### config.mk
export PLATFORM = ihp-sg13g2
export DESIGN_NAME = zoom_engine_flat
export DESIGN_NICKNAME = d
export VERILOG_FILES = /design/src/rtl/zoom_engine_if.sv /design/src/rtl/zoom_engine.sv /design/src/flat_wrapper.sv
export SDC_FILE = /design/constraint.sdc
export NUM_CORES = 1
export LEC_CHECK = 0
export BUFFER_PORTS_ARGS = -buffer_cell sg13g2_buf_2
export CORE_ASPECT_RATIO = 0.8
export CORE_MARGIN = 24
export CORE_UTILIZATION = 58
export CTS_BUF_LIST = sg13g2_buf_16
export CTS_CLUSTER_DIAMETER = 150
export DETAILED_ROUTE_END_ITERATION = 12
export GPL_TIMING_DRIVEN = 0
export PLACE_DENSITY = 0.82
export SLEW_MARGIN = 15
export SYNTH_ARGS = -nofsm -noshare
export SYNTH_HDL_FRONTEND = slang
export SYNTH_SLANG_ARGS = --single-unit
### constraint.sdc
create_clock -name clk -period 2.7 [get_ports clk]
set_input_delay 0.135 -clock clk [delete_from_list [all_inputs] [get_ports clk]]
set_output_delay 0.135 -clock clk [all_outputs]
set_load 0.05 [all_outputs]
### src/rtl/zoom_engine_if.sv
// Memory-side bundle of the zoom engine: the source ROM read port and the frame RAM write port.
interface zoom_engine_if #(
    parameter int ADDR_W = 15
);
    logic [ADDR_W-1:0] rd_addr;
    logic [7:0]        rd_data;
    logic [ADDR_W-1:0] wr_addr;
    logic [7:0]        wr_data;
    logic              wr_en;

    modport master (output rd_addr, wr_addr, wr_data, wr_en, input rd_data);
    modport slave  (input rd_addr, wr_addr, wr_data, wr_en, output rd_data);
endinterface

### src/rtl/zoom_engine.sv
// Zoom engine: writes a zoomed-in, decimated or block-averaged copy of a source ROM image to a frame RAM.
// Block averaging is built only when ZOOM_ENGINE_AVG_EN is defined; otherwise algorithm 11 decimates.
module zoom_engine #(
    parameter int IMG_W  = 160,
    parameter int IMG_H  = 120,
    parameter int ADDR_W = 15
) (
    input  logic                 clk,
    input  logic                 reset,
    input  logic                 enable,
    input  logic [2:0]           zoom_level,
    input  logic [1:0]           algorithm_select,
    zoom_engine_if.master        mem,
    output logic                 done,
    output logic                 busy
);
    localparam int XW = $clog2(IMG_W);
    localparam int YW = $clog2(IMG_H);

    typedef enum logic [2:0] {IDLE, READ, WRITE, DONE, WAIT_LOW} state_t;

    state_t            state, state_nxt;
    logic [XW-1:0]     x, nx;
    logic [YW-1:0]     y, ny;
    logic [3:0]        sub, last_sub;
    logic [1:0]        fs;
    logic              zin;
    logic              avg_m;
    logic              x_last, frame_last;
    logic              cur_active, nxt_active, start_active;
    logic [ADDR_W-1:0] rd_hold, rd_calc;
    logic [7:0]        pix;
    logic              wr_en;

    // fs is log2 of the zoom factor; zin covers 1x and zoom-in, which share the centred-crop mapping.
    function automatic logic [1:0] level_fs(input logic [2:0] lvl);
        case (lvl)
            3'd0, 3'd4: return 2'd2;
            3'd1, 3'd3: return 2'd1;
            default:    return 2'd0;
        endcase
    endfunction

    function automatic logic level_zin(input logic [2:0] lvl);
        return !(lvl == 3'd0 || lvl == 3'd1);
    endfunction

    function automatic int org(input int size, input logic [1:0] f_s);
        return (size - (size >> f_s)) / 2;
    endfunction

    function automatic logic is_active(input logic [1:0] f_s, input logic z_in,
                                       input int px, input int py);
        int ox, oy;
        ox = org(IMG_W, f_s);
        oy = org(IMG_H, f_s);
        return z_in || (px >= ox && px < ox + (IMG_W >> f_s) &&
                        py >= oy && py < oy + (IMG_H >> f_s));
    endfunction

    function automatic logic [ADDR_W-1:0] src_addr(input logic [1:0] f_s, input logic z_in,
                                                   input int px, input int py, input int s);
        int sx, sy;
        if (z_in) begin
            sx = org(IMG_W, f_s) + (px >> f_s);
            sy = org(IMG_H, f_s) + (py >> f_s);
        end else begin
            sx = ((px - org(IMG_W, f_s)) << f_s) + (s & ((1 << f_s) - 1));
            sy = ((py - org(IMG_H, f_s)) << f_s) + (s >> f_s);
        end
        return ADDR_W'(sy * IMG_W + sx);
    endfunction

    assign x_last       = (x == XW'(IMG_W - 1));
    assign frame_last   = x_last && (y == YW'(IMG_H - 1));
    assign nx           = x_last ? '0 : x + 1'b1;
    assign ny           = frame_last ? '0 : (x_last ? y + 1'b1 : y);
    assign last_sub     = avg_m ? 4'((5'd1 << {fs, 1'b0}) - 5'd1) : 4'd0;
    assign cur_active   = is_active(fs, zin, int'(x), int'(y));
    assign nxt_active   = is_active(fs, zin, int'(nx), int'(ny));
    assign start_active = is_active(level_fs(zoom_level), level_zin(zoom_level), 0, 0);
    assign rd_calc      = src_addr(fs, zin, int'(x), int'(y), int'(sub));

`ifdef ZOOM_ENGINE_AVG_EN
    logic [11:0] acc;

    function automatic logic [7:0] block_mean(input logic [11:0] sum, input logic [1:0] f_s);
        return 8'(sum >> {f_s, 1'b0});
    endfunction

    // The first READ cycle has no returned data yet, so accumulation lags the read index by one.
    always_ff @(posedge clk) begin
        if (reset) begin
            avg_m <= 1'b0;
            acc   <= '0;
        end else if (state == IDLE && enable) begin
            avg_m <= !level_zin(zoom_level) && (algorithm_select == 2'b11);
            acc   <= '0;
        end else if (state == READ && sub != 4'd0) begin
            acc <= acc + 12'(mem.rd_data);
        end else if (state == WRITE) begin
            acc <= '0;
        end
    end

    assign pix = avg_m ? block_mean(acc + 12'(mem.rd_data), fs) : mem.rd_data;
`else
    logic unused_alg;

    assign avg_m      = 1'b0;
    assign unused_alg = ^algorithm_select;
    assign pix        = mem.rd_data;
`endif

    always_ff @(posedge clk) begin
        if (reset) begin
            state   <= IDLE;
            x       <= '0;
            y       <= '0;
            sub     <= '0;
            fs      <= '0;
            zin     <= 1'b0;
            rd_hold <= '0;
        end else begin
            state <= state_nxt;
            case (state)
                IDLE: if (enable) begin
                    fs  <= level_fs(zoom_level);
                    zin <= level_zin(zoom_level);
                    x   <= '0;
                    y   <= '0;
                    sub <= '0;
                end
                READ: begin
                    rd_hold <= rd_calc;
                    if (sub != last_sub) sub <= sub + 1'b1;
                end
                WRITE: begin
                    sub <= '0;
                    x   <= nx;
                    y   <= ny;
                end
                default: ;
            endcase
        end
    end

    // Fill pixels skip READ entirely, so the next-state choice looks ahead at the next pixel.
    always_comb begin
        state_nxt = state;
        busy      = 1'b0;
        done      = 1'b0;
        wr_en     = 1'b0;
        case (state)
            IDLE:     if (enable) state_nxt = start_active ? READ : WRITE;
            READ: begin
                busy = 1'b1;
                if (sub == last_sub) state_nxt = WRITE;
            end
            WRITE: begin
                busy  = 1'b1;
                wr_en = 1'b1;
                if (frame_last)      state_nxt = DONE;
                else if (nxt_active) state_nxt = READ;
                else                 state_nxt = WRITE;
            end
            DONE: begin
                busy      = 1'b1;
                done      = 1'b1;
                state_nxt = WAIT_LOW;
            end
            WAIT_LOW: if (!enable) state_nxt = IDLE;
            default:  state_nxt = IDLE;
        endcase
    end

    assign mem.rd_addr = (state == READ) ? rd_calc : rd_hold;
    assign mem.wr_addr = ADDR_W'(int'(y) * IMG_W + int'(x));
    assign mem.wr_data = (state == WRITE && cur_active) ? pix : 8'h00;
    assign mem.wr_en   = wr_en;
endmodule

### src/flat_wrapper.sv
// flat-port wrapper written by rule: the top's interface ports become plain ports
module zoom_engine_flat 
#(
    parameter int IMG_W  = 160,
    parameter int IMG_H  = 120,
    parameter int ADDR_W = 15
)
  (clk, reset, enable, zoom_level, algorithm_select, done, busy, mem_rd_addr, mem_wr_addr, mem_wr_data, mem_wr_en, mem_rd_data);
  zoom_engine_if #(.ADDR_W(ADDR_W)) mem_i ();
  input  logic clk;
  input  logic reset;
  input  logic enable;
  input  logic [2:0] zoom_level;
  input  logic [1:0] algorithm_select;
  output logic done;
  output logic busy;
  output wire logic [$bits(mem_i.rd_addr)-1:0] mem_rd_addr;
  output wire logic [$bits(mem_i.wr_addr)-1:0] mem_wr_addr;
  output wire logic [$bits(mem_i.wr_data)-1:0] mem_wr_data;
  output wire logic [$bits(mem_i.wr_en)-1:0] mem_wr_en;
  input wire logic [$bits(mem_i.rd_data)-1:0] mem_rd_data;
  assign mem_rd_addr = mem_i.rd_addr;
  assign mem_wr_addr = mem_i.wr_addr;
  assign mem_wr_data = mem_i.wr_data;
  assign mem_wr_en = mem_i.wr_en;
  assign mem_i.rd_data = mem_rd_data;
  zoom_engine #(.IMG_W(IMG_W), .IMG_H(IMG_H), .ADDR_W(ADDR_W)) u_core (.clk(clk), .reset(reset), .enable(enable), .zoom_level(zoom_level), .algorithm_select(algorithm_select), .mem(mem_i), .done(done), .busy(busy));
endmodule
# Word-level counts from Yosys, hierarchy flattened
# Cells that the tools add are included.
# W data, S select, Z words.
[classes] addsub=24 multipliers=2 magnitude_cmp=12 eq_ne=13 n_shift=10 muxes=25 bitwise=5 reduce_logical=29
[ops] op="$add A32 B32 Y32" n=6
[ops] op="$add A32 B1 Y32" n=4
[ops] op="$ge A1 B32 Y1 const A" n=2
[ops] op="$ge A8 B32 Y1" n=2
[ops] op="$ge A9 B32 Y1" n=2
[ops] op="$lt A1 B32 Y1 const A" n=2
[ops] op="$lt A8 B32 Y1" n=2
[ops] op="$lt A9 B32 Y1" n=2
[ops] op="$shr A7 B2 Y32 const A" n=2
[ops] op="$shr A8 B2 Y32 const A" n=2
[ops] op="$sub A8 B32 Y32 const A" n=2
[ops] op="$sub A9 B32 Y32 const A" n=2
[ops] op="$add A15 B15 Y15" n=3
[ops] op="$mul A32 B4 Y10 const B" n=1
[ops] op="$mux W32" n=1
[ops] op="$shl A32 B2 Y15" n=1
[ops] op="$shl A32 B2 Y32" n=1
[ops] op="$shr A4 B2 Y32" n=1
[ops] op="$shr A7 B2 Y32" n=1
[ops] op="$sub A8 B32 Y32" n=1
[ops] op="$sub A9 B32 Y32" n=1
[ops] op="$mux W15" n=2
[ops] op="$mux W8" n=3
[ops] op="$mux W7" n=3
[ops] op="other kinds (38)" n=71
[totals] regBits=40 inputBits=16 output_inout_bits=41 wordCells=127

# Longest topological paths before layout
# Gate-level depths: netlist of run 1.
[logic_depth] word_depth=16 ltp_mapped=21

# Worst setup path after synthesis of run 1
# No wires, ideal clock.
[synth_timing] kind="reg2out" start="register u_core.y[1]" end="output mem_rd_addr[13]" arrival_time_ns=2.777 required_ns=2.565 slack_ns=-0.212 stages_incl_launch_ff=18 path_buffers=3 cell_sequence="dfrbpq_1 -> buf_4 -> xor2_1 -> mux2_1 -> a221oi_1 -> or4_1 -> buf_2 -> nor2_1 -> nor4_1 -> mux2_1 -> a221oi_1 -> or4_1 -> and4_1 -> buf_4 -> mux2_1 -> nand3_1 -> xnor2_1 -> a21oi_1"
[synth_via] elab_chain_len=7
[synth_lines] item="from (decl)" line_no="zoom_engine.sv:24" source="logic [YW-1:0] y, ny;"
[synth_lines] item="from (signal assigned)" line_no="zoom_engine.sv:141" source="y <= ny;"
[synth_lines] item="$sub A8 B32 Y32" line_no="zoom_engine.sv:69" source="sy = ((py - org(IMG_H, f_s)) << f_s) + (s >> f_s);"
[synth_lines] item="$shl A32 B2 Y32" line_no="zoom_engine.sv:69"
[synth_lines] item="$add A32 B32 Y32" line_no="zoom_engine.sv:69"
[synth_lines] item="$mux W32 (*)" line_no="zoom_engine.sv:64" source="if (z_in) begin"
[synth_lines] item="$mul A32 B4 Y10 (*)" line_no="zoom_engine.sv:71" source="return ADDR_W'(sy * IMG_W + sx);"
[synth_lines] item="$add A15 B15 Y15 (*)" line_no="zoom_engine.sv:71"
[synth_lines] item="$mux W15 (*)" line_no="zoom_engine.sv:177" source="assign mem.rd_addr = (state == READ) ? rd_calc : rd_hold;"
[synth_lines] item="to (decl)" line_no="flat_wrapper.sv:17" source="output wire logic [$bits(mem_i.rd_addr)-1:0] mem_rd_addr;"
# Mark *: on every way between the ends. The rest lies on a longest branch, timed or not.

# Worst setup path in the final report of run 1
[layout_timing] start="register u_core.fs[0]" end="output mem_rd_addr[12]"
[layout_via] elab_chain_len=11
[layout_lines] item="from (decl)" line_no="zoom_engine.sv:26" source="logic [1:0] fs;"
[layout_lines] item="from (signal assigned)" line_no="zoom_engine.sv:128" source="fs <= level_fs(zoom_level);"
[layout_lines] item="$shr A7 B2 Y32" line_no="zoom_engine.sv:49" source="return (size - (size >> f_s)) / 2;"
[layout_lines] item="$sub A8 B32 Y32" line_no="zoom_engine.sv:49"
[layout_lines] item="$and A1 B1 Y1 (no source line)"
[layout_lines] item="$add A32 B1 Y32 (no source line)"
[layout_lines] item="$sub A8 B32 Y32" line_no="zoom_engine.sv:69"
[layout_lines] item="$shl A32 B2 Y32" line_no="zoom_engine.sv:69"
[layout_lines] item="$add A32 B32 Y32" line_no="zoom_engine.sv:69"
[layout_lines] item="$mux W32" line_no="zoom_engine.sv:64"
[layout_lines] item="$mul A32 B4 Y10" line_no="zoom_engine.sv:71"
[layout_lines] item="$add A15 B15 Y15 (*)" line_no="zoom_engine.sv:71"
[layout_lines] item="$mux W15 (*)" line_no="zoom_engine.sv:177"
# Marks and branches as above.

==> results of run 1 <==
==> layout make-up <==
class,instances,area [um^2]
multi-input cells,886,9230
fillers,783,3760
repair buffers,295,3080
flip-flops and latches,40,1970
plain buffers,119,1320
clock buffers,9,408
tie cells,40,290
inverters,27,176
==> final timing paths <==
path | slack [ns] | cells past startpoint | end | startpoint
max reg2reg | -0.73 | 26 | u_core.rd_hold[13]$_SDFF_PP0_ | u_core.fs[0]$_SDFFE_PP0P_
min | 0.17 | 4 | u_core.fs[1]$_SDFFE_PP0P_ | zoom_level[1]
min reg2reg | 0.33 | 2 | u_core.rd_hold[14]$_SDFF_PP0_ | u_core.rd_hold[14]$_SDFF_PP0_
max | -0.89 | 25 | mem_rd_addr[12] | u_core.fs[0]$_SDFFE_PP0P_
==> cell families (layout without fill, tap and decap cells) <==
family                 after synthesis  count (layout)  share of synthesized area
other                                1              40                   0.000592
AND/OR/NAND/NOR                    479             479                      0.344
XOR/XNOR                            62              62                     0.0734
multiplexers                        25              25                     0.0453
buffers and inverters              152             450                      0.109
flip-flops                          40              40                      0.160
AO/OA/AOI/OAI                      320             320                      0.267
==> routing by layer <==
layer   global-route usage  wire, um  part of all wire
Metal4              0.0334     11200              0.22
Metal3               0.233     19400              0.38
Metal2               0.356     18600              0.36
Metal5             0.00515      2330             0.045
==> what timing repair did <==
item                       in CTS  in global routing
hold endpoints to repair        0                  0
setup endpoints to repair      33                 36
resized for setup             145                 92
setup buffers                 146                 56
pin swaps                      63                 63
gates cloned                    0                  0
==> Yosys cell counts (all sizes together) <==
| cell type | number |
|---|---|
| buf | 125 |
| o21ai | 123 |
| nor2 | 115 |
| nand2 | 98 |
| a21oi | 94 |
| xnor2 | 50 |
| nor3 | 42 |
| and2 | 41 |
| dfrbpq | 40 |
| a22oi | 39 |
| a221oi | 38 |
| nand2b | 37 |
| nand3 | 37 |
| inv | 27 |
| a21o | 26 |
| nor2b | 23 |
| mux2 | 20 |
| or2 | 20 |
| nand4 | 16 |
| and3 | 12 |
| or3 | 12 |
| xor2 | 12 |
| nor4 | 11 |
| nand3b | 7 |
| mux4 | 5 |
| and4 | 4 |
| or4 | 4 |
| tiehi | 1 |
==> critical path, stage by stage (launching register included) <==
cell	delay (ns)
dfrbpq_2	0.21
buf_16	0.09
buf_16	0.07
buf_16	0.07
buf_16	0.07
buf_8	0.07
buf_8	0.07
buf_16	0.08
o21ai_1	0.17
and2_1	0.16
buf_1	0.08
a221oi_1	0.08
a21oi_1	0.25
nand4_1	0.25
buf_1	0.14
a21oi_1	0.13
a221oi_1	0.07
buf_2	0.12
a22oi_1	0.11
and4_1	0.20
buf_8	0.09
buf_1	0.10
mux2_1	0.21
xnor2_1	0.12
mux2_2	0.16
buf_8	0.10
==> sequential cells by signal, indices dropped and copies added (netlist names) <==
register,cells
u_core.state,3
u_core.sub,4
u_core.zin,1
u_core.fs,2
u_core.y,7
u_core.rd_hold,15
u_core.x,8
==> stage by stage <==
stage                      util  power, mW  setup TNS (ns)
after floorplan               -       1.81               0
after global placement    0.644       2.08           -2.07
after detailed placement  0.674       2.16          -11.52
after CTS                 0.780       3.10           -2.80
after global routing      0.814       3.51          -10.86
final                     0.814       3.42           -8.49
==> power groups by stage <==
stage | sequential (mW) | clock (mW) | combinational, mW
after floorplan | 0.884 | 0 | 0.931
after global placement | 0.885 | 0 | 1.20
after detailed placement | 0.887 | 0 | 1.27
after CTS | 0.881 | 0.712 | 1.51
after global routing | 0.887 | 0.737 | 1.88
final | 0.885 | 0.721 | 1.81
==> flow_metrics.env, run 1 <==
export IMPL_outcome="finished, violations left"
export IMPL_violations="setup timing"
export IMPL_start_util=0.606
export IMPL_layout_setup_ws_ns=-0.885
export IMPL_cts_clk_slew_worst_paths_ns=0.03
export IMPL_fanout_violations=0
export IMPL_syn_cell_area_um2=12300
export IMPL_fmax_ghz=0.279
export IMPL_cts_root_buf="buf_16"
export IMPL_instances_no_fill=1416
export IMPL_slew_headroom=0.871
export IMPL_drive_above_1_share=0.192
export IMPL_slew_violations=0
export IMPL_timing_hold_ws_ns=0.169
export IMPL_seq_power_share=0.259
export IMPL_layout_common_cells="226 x buf_1, 123 x o21ai_1, 105 x buf_2"
export IMPL_post_route_min_period_ns=3.59
export IMPL_grt_max_degree=9
export IMPL_gp_congestion=0.528
export IMPL_dieArea_um2=37500
export IMPL_dpl_cell_area_um2=13600
export IMPL_p_leak_nw=387
export IMPL_cts_num_sinks=40
export IMPL_setup_viol=23
export IMPL_synth_cell_types=39
export IMPL_sw_frac_of_total=0.388
export IMPL_die_w_um=211
export IMPL_p_int_mw=2.09
export IMPL_wl_mm=51.4
export IMPL_ir_drop_uv=11400
export IMPL_die_height_um=178
export IMPL_cp_start_kind="flip-flop"
export IMPL_crit_required_ns=2.57
export IMPL_routed_via_count=11200
export IMPL_ant_nets=0
export IMPL_port_buffers=52
export IMPL_path_class="flip-flop to output pin"
export IMPL_grt_usage=0.152
export IMPL_grt_overflow=0
export IMPL_ys_ff_latch=40
export IMPL_place_inst=1253
export IMPL_worstPathArrival_ns=3.45
export IMPL_coreArea_um2=20200
export IMPL_tritoncts="done"
export IMPL_ios=57
export IMPL_pre_cts_ws_ns=-1.03
export IMPL_synthCells=1079
export IMPL_clk_latency_ns=0.17
export IMPL_cts_made_buffers=9
export IMPL_synth_largest_area_cell="dfrbpq_1"
export IMPL_worst_clock_skew_ns=0.00465
export IMPL_period_share=1.33
export IMPL_worstMarginPinSlew_ns=0.323
export IMPL_cp_max_fo=8
export IMPL_hold_class="input pin to flip-flop"
export IMPL_routed_via_density=7.90
export IMPL_ys_warn_count=1
export IMPL_nNetsFinal=1434
export IMPL_area_growth_pct=34.3
export IMPL_syn_avg_cell_area_um2=11.4
export IMPL_design_area_um2=16500
export IMPL_layout_commonest_cell="buf_1"
export IMPL_rows=33
export IMPL_powerDensity_nw_per_um2=207
export IMPL_grt_pass1_vias=9436
export IMPL_clock_path_buffers=2
export IMPL_seq_area_frac_synth=0.160
export IMPL_p_switching_mw=1.33
export IMPL_end_kind="output pin"
export IMPL_hold_viol_final=0
export IMPL_drc=0
export IMPL_clkPwrFrac=0.211
export IMPL_hpwl_mm=29.5
export IMPL_n_antenna_cell=0
export IMPL_antenna_found_initial=0
export IMPL_synth_top_area_share=0.160
export IMPL_drtIter0Drc=2215
export IMPL_wl_per_cell_um=36.3
export IMPL_max_cap_violations=0
export IMPL_grt_pass1_wl_mm=66.5
export IMPL_drt_pass1_iter_count=6
export IMPL_rsz0062_at_grt="yes"
export IMPL_synth_area_leaders="dfrbpq_1 16%, o21ai_1 9.1%, a21oi_1 6.9%, nor2_1 6.7%, xnor2_1 5.9%"
export IMPL_taps=0
export IMPL_postCtsHoldBufs=0
export IMPL_htreeDepth=3
export IMPL_combPwrFrac=0.530
Note: power is estimated with default switching activity, not from simulation.
==> run 2, diff against run 1 <==
--- a/config.mk
+++ b/config.mk
@@ -13,7 +13,9 @@
 export CTS_CLUSTER_DIAMETER = 150
 export DETAILED_ROUTE_END_ITERATION = 12
 export GPL_TIMING_DRIVEN = 0
-export PLACE_DENSITY = 0.82
+export MAX_ROUTING_LAYER = Metal4
+export PLACE_DENSITY = 0.85
+export SKIP_CTS_REPAIR_TIMING = 1
 export SLEW_MARGIN = 15
 export SYNTH_ARGS = -nofsm -noshare
 export SYNTH_HDL_FRONTEND = slang
==> flow_metrics.env, run 2 (synthesized netlist as in run 1, its figures left out) <==
export IMPL_p_leak_nw=421
export IMPL_drt_pass1_iter_count=6
export IMPL_max_cap_violations=0
export IMPL_hold_viol_final=0
export IMPL_grt_pass1_vias=8295
export IMPL_crit_required_ns=2.57
export IMPL_fanout_violations=0
export IMPL_hpwl_mm=28.3
export IMPL_antenna_found_initial=0
export IMPL_worstPathArrival_ns=3.36
export IMPL_slowest_stage="a221oi_1"
export IMPL_p_int_mw=2.00
export IMPL_taps=0
export IMPL_worstSetupStartpoint="u_core.y[1]$_SDFFE_PP0P_"
export IMPL_htreeDepth=3
export IMPL_wl_mm=42.4
export IMPL_path_depth=21
export IMPL_start_util=0.606
export IMPL_violations="setup timing"
export IMPL_port_buffers=52
export IMPL_ir_drop_uv=4690
export IMPL_clk_latency_ns=0.17
export IMPL_ios=57
export IMPL_rows=33
export IMPL_top_regs="u_core.rd_hold x15, u_core.x x8, u_core.y x7"
export IMPL_clock_path_buffers=2
export IMPL_layout_setup_ws_ns=-0.799
export IMPL_routed_via_count=10000
export IMPL_dieArea_um2=37500
export IMPL_grt_max_degree=9
export IMPL_layout_commonest_cell="buf_1"
export IMPL_grt_pass1_wl_mm=54.0
export IMPL_coreArea_um2=20200
export IMPL_powerDensity_nw_per_um2=204
export IMPL_period_share=1.30
export IMPL_die_w_um=211
export IMPL_rr_endpoint="u_core.rd_hold[12]$_SDFF_PP0_"
export IMPL_setup_viol=23
export IMPL_dpl_cell_area_um2=13600
export IMPL_cp_top_family="simple AND/OR/NAND/NOR gates"
export IMPL_drtIter0Drc=1670
export IMPL_tritoncts="done"
export IMPL_grt_usage=0.168
export IMPL_n_antenna_cell=0
export IMPL_post_route_min_period_ns=3.50
export IMPL_sw_frac_of_total=0.374
export IMPL_cp_common_cell="buf_4"
export IMPL_p_switching_mw=1.19
export IMPL_cts_root_buf="buf_16"
export IMPL_largest_register_ff_count=15
export IMPL_worst_clock_skew_ns=0.0118
export IMPL_path_class="flip-flop to output pin"
export IMPL_setup_tns_ns=-7.06
export IMPL_drive_above_1_share=0.164
export IMPL_nNetsFinal=1376
export IMPL_gp_congestion=0.680
export IMPL_clkPwrFrac=0.222
export IMPL_cts_clk_slew_worst_paths_ns=0.02
export IMPL_wl_per_cell_um=31.2
export IMPL_path_buf_inv=7
export IMPL_fmax_ghz=0.286
export IMPL_cp_start_kind="flip-flop"
export IMPL_worstRegToRegCells=21
export IMPL_cp_max_fo=8
export IMPL_worstReg2RegStart="u_core.y[1]$_SDFFE_PP0P_"
export IMPL_rsz0062_at_grt="yes"
export IMPL_endpoint="mem_rd_addr[14]"
export IMPL_hold_class="input pin to flip-flop"
export IMPL_ant_nets=0
export IMPL_worstPathCellList="buf_4 -> buf_4 -> xor2_1 -> mux2_1 -> a221oi_1 -> or4_1 -> buf_4 -> nor2_2 -> nor4_2 -> buf_1 -> mux2_1 -> a221oi_1 -> or3_1 -> and4_1 -> buf_8 -> o21ai_1 -> buf_1 -> o21ai_1 -> nand3_1 -> nand2_2 -> buf_8"
export IMPL_die_height_um=178
export IMPL_grt_overflow=0
export IMPL_drc=0
export IMPL_cts_num_sinks=40
export IMPL_outcome="finished, violations left"
export IMPL_combPwrFrac=0.501
export IMPL_area_growth_pct=27.2
export IMPL_cpPeakStageDelay_ns=0.24
export IMPL_slew_violations=0
export IMPL_cts_made_buffers=9
export IMPL_top_register="u_core.rd_hold"
export IMPL_end_kind="output pin"
export IMPL_routed_via_density=7.37
export IMPL_slew_headroom=0.824
export IMPL_worstMarginPinSlew_ns=0.441
export IMPL_design_area_um2=15600
export IMPL_seq_power_share=0.276
export IMPL_layout_common_cells="190 x buf_1, 123 x o21ai_1, 107 x nor2_1"
export IMPL_rrSetupSlack_ns=-0.67
run 2: cell types whose count changed in the layout (fill, tap and decap cells not counted), sizes merged:
cell  delta
buf     -58
run 2: worst min-delay path by stage:
stage,start,to,slack (ns),cells after the start
after global placement,u_core.rd_hold[14]$_SDFF_PP0_,u_core.rd_hold[14]$_SDFF_PP0_,0.31,2
after global routing,zoom_level[2],u_core.fs[0]$_SDFFE_PP0P_,0.18,4
after CTS,zoom_level[2],u_core.fs[0]$_SDFFE_PP0P_,0.16,4
after floorplan,zoom_level[0],u_core.fs[1]$_SDFFE_PP0P_,0.26,3
final,zoom_level[2],u_core.fs[0]$_SDFFE_PP0P_,0.17,4
after detailed placement,u_core.rd_hold[14]$_SDFF_PP0_,u_core.rd_hold[14]$_SDFF_PP0_,0.32,2
run 2: layer usage:
metal,vias up,global-route usage,wire length [um]
Metal1,4332,-,-
Metal4,0,0.00250,7260
Metal5,-,-,0
Metal3,1232,0.210,18600
Metal2,4445,0.278,16500
run 2: worst min-delay path, delay by kind of cell:
kind	cells	cell delay, ns
AO/OA/AOI/OAI	1	0.04
buffers and inverters	1	0.06
AND/OR/NAND/NOR	2	0.07
run 2: final cells by class:
type	count	area, um^2
clock buffer	9	408
fill	849	4640
sequential	40	1960
inverter	27	169
buffer	125	1350
multi-input combinational	886	9130
timing repair buffer	231	2300
tie	40	290
run 2: metrics by stage:
step	hold WS [ns]	total power, mW	util	instances	setup slack (ns)
CTS	0.158	2.86	0.694	1262	-1.23
floorplan	0.260	1.81	-	1118	0.0249
global route	0.176	3.30	0.771	1358	-0.967
finish	0.174	3.19	0.771	1358	-0.799
global placement	0.307	2.08	0.644	1170	-0.406
detailed placement	0.317	2.15	0.674	1253	-1.01
run 2: power groups by stage:
stage | Sequential (mW) | Combinational, mW | Clock, mW
4_1_cts | 0.880 | 1.27 | 0.714
5_1_grt | 0.883 | 1.68 | 0.732
3_3_place_gp | 0.885 | 1.19 | 0
2_1_floorplan | 0.884 | 0.931 | 0
6_report | 0.881 | 1.60 | 0.709
3_5_place_dp | 0.887 | 1.26 | 0
==> run 3, diff against run 2 <==
--- a/config.mk
+++ b/config.mk
@@ -15,6 +15,7 @@
 export GPL_TIMING_DRIVEN = 0
 export MAX_ROUTING_LAYER = Metal4
 export PLACE_DENSITY = 0.85
+export REMOVE_ABC_BUFFERS = 1
 export SKIP_CTS_REPAIR_TIMING = 1
 export SLEW_MARGIN = 15
 export SYNTH_ARGS = -nofsm -noshare
==> flow_metrics.env, run 3 (synthesized netlist as in run 1, its figures left out) <==
export IMPL_post_route_min_period_ns=3.29
export IMPL_clk_latency_ns=0.17
export IMPL_layout_setup_ws_ns=-0.593
export IMPL_cp_max_fo=8
export IMPL_rrSetupSlack_ns=-0.54
export IMPL_top_register="u_core.rd_hold"
export IMPL_htreeDepth=3
export IMPL_cp_top_family="simple AND/OR/NAND/NOR gates"
export IMPL_hpwl_mm=24.2
export IMPL_finish_utilization=0.746
export IMPL_ios=57
export IMPL_worstSetupStartpoint="u_core.y[2]$_SDFFE_PP0P_"
export IMPL_antenna_found_initial=0
export IMPL_port_buffers=54
export IMPL_end_kind="output pin"
export IMPL_grt_pass1_vias=7706
export IMPL_cp_start_kind="flip-flop"
export IMPL_gp_congestion=0.689
export IMPL_wl_mm=35.5
export IMPL_grt_pass1_wl_mm=48.1
export IMPL_grt_usage=0.146
export IMPL_path_depth=18
export IMPL_die_height_um=178
export IMPL_n_antenna_cell=0
export IMPL_cts_root_buf="buf_16"
export IMPL_path_buf_inv=4
export IMPL_rows=33
export IMPL_p_leak_nw=434
export IMPL_crit_required_ns=2.57
export IMPL_drc=0
export IMPL_period_share=1.22
export IMPL_ir_drop_uv=3260
export IMPL_nNetsFinal=1343
export IMPL_worst_clock_skew_ns=0.00863
export IMPL_layout_common_cells="182 x buf_1, 123 x o21ai_1, 107 x nor2_1"
export IMPL_worstPathCellList="buf_1 -> o21ai_1 -> mux2_1 -> or3_1 -> and2_1 -> a221oi_1 -> buf_2 -> buf_8 -> nand4_1 -> and3_1 -> a221oi_1 -> nand4_1 -> and4_2 -> or4_1 -> nand3_1 -> xnor2_1 -> a21oi_2 -> buf_8"
export IMPL_cts_clk_slew_worst_paths_ns=0.02
export IMPL_endpoint="mem_rd_addr[13]"
export IMPL_taps=0
export IMPL_worstMarginPinSlew_ns=0.407
export IMPL_fillCellCount=914
export IMPL_slew_headroom=0.838
export IMPL_violations="setup timing"
export IMPL_drt_pass1_iter_count=6
export IMPL_worstReg2RegStart="u_core.y[2]$_SDFFE_PP0P_"
export IMPL_layout_commonest_cell="buf_1"
export IMPL_routed_via_count=9274
export IMPL_setup_viol=17
export IMPL_cts_made_buffers=9
export IMPL_rr_endpoint="u_core.rd_hold[13]$_SDFF_PP0_"
export IMPL_powerDensity_nw_per_um2=202
export IMPL_drtIter0Drc=967
export IMPL_dieArea_um2=37500
export IMPL_worstPathArrival_ns=3.16
export IMPL_setup_tns_ns=-5.28
export IMPL_largest_register_ff_count=15
export IMPL_max_cap_violations=0
export IMPL_slowest_stage="a221oi_1"
export IMPL_outcome="finished, violations left"
export IMPL_ant_nets=0
export IMPL_fanout_violations=0
export IMPL_die_w_um=211
export IMPL_hold_viol_final=0
export IMPL_hold_class="input pin to flip-flop"
export IMPL_area_growth_pct=23.1
export IMPL_grt_max_degree=9
export IMPL_coreArea_um2=20200
export IMPL_tritoncts="done"
export IMPL_start_util=0.606
export IMPL_clock_path_buffers=2
export IMPL_timing_hold_ws_ns=0.128
export IMPL_path_class="flip-flop to output pin"
export IMPL_grt_overflow=0
export IMPL_slew_violations=0
export IMPL_routed_via_density=7.00
export IMPL_fmax_ghz=0.304
export IMPL_worstRegToRegCells=20
export IMPL_wl_per_cell_um=26.8
export IMPL_cts_num_sinks=40
export IMPL_rsz0062_at_grt="yes"
export IMPL_cpPeakStageDelay_ns=0.25
export IMPL_top_regs="u_core.rd_hold x15, u_core.x x8, u_core.y x7"
export IMPL_drive_above_1_share=0.151
[run 3: through the flow]
stage          worst slack, ns  cell area [um^2]  power [mW]  cells
4_1_cts                  -1.56             13200        2.74   1189
2_1_floorplan            -1.57             11400        1.73    993
6_report                -0.593             15100        3.05   1325
5_1_grt                 -0.788             15100        3.19   1325
3_3_place_gp             -2.51             11800        1.98   1047
3_5_place_dp             -1.36             12800        2.05   1180
[run 3: routing by layer]
metal	vias to the layer above	global-route usage	wire length, um
Metal5	-	-	0
Metal4	0	0.00488	4460
Metal3	817	0.175	15300
Metal2	4200	0.249	15700
Metal1	4257	-	-
[run 3: final cells by class]
class / instances / area (um^2) / area share
clock buffer: 9 / 408 / 0.0270
sequential: 40 / 1970 / 0.130
inverter: 27 / 163 / 0.0108
timing repair buffer: 323 / 3160 / 0.210
multi-input combinational: 886 / 9110 / 0.603
tie: 40 / 290 / 0.0192
[run 3: worst min-delay path by stage]
stage                                   from                       endpoint  slack [ns]  depth (start not counted)
3_5_place_dp                           reset  u_core.rd_hold[10]$_SDFF_PP0_        0.32                          2
2_1_floorplan                          reset  u_core.rd_hold[14]$_SDFF_PP0_        0.18                          1
3_3_place_gp   u_core.rd_hold[14]$_SDFF_PP0_  u_core.rd_hold[14]$_SDFF_PP0_        0.29                          2
5_1_grt                                reset  u_core.rd_hold[10]$_SDFF_PP0_        0.10                          2
4_1_cts                                reset  u_core.rd_hold[10]$_SDFF_PP0_        0.13                          2
6_report                               reset  u_core.rd_hold[10]$_SDFF_PP0_        0.13                          2
[run 3: power breakdown]
group / switching, mW / internal (mW)
logic: 0.865 / 0.610
clock network: 0.200 / 0.483
registers: 0.0245 / 0.871
total: 1.09 / 1.96
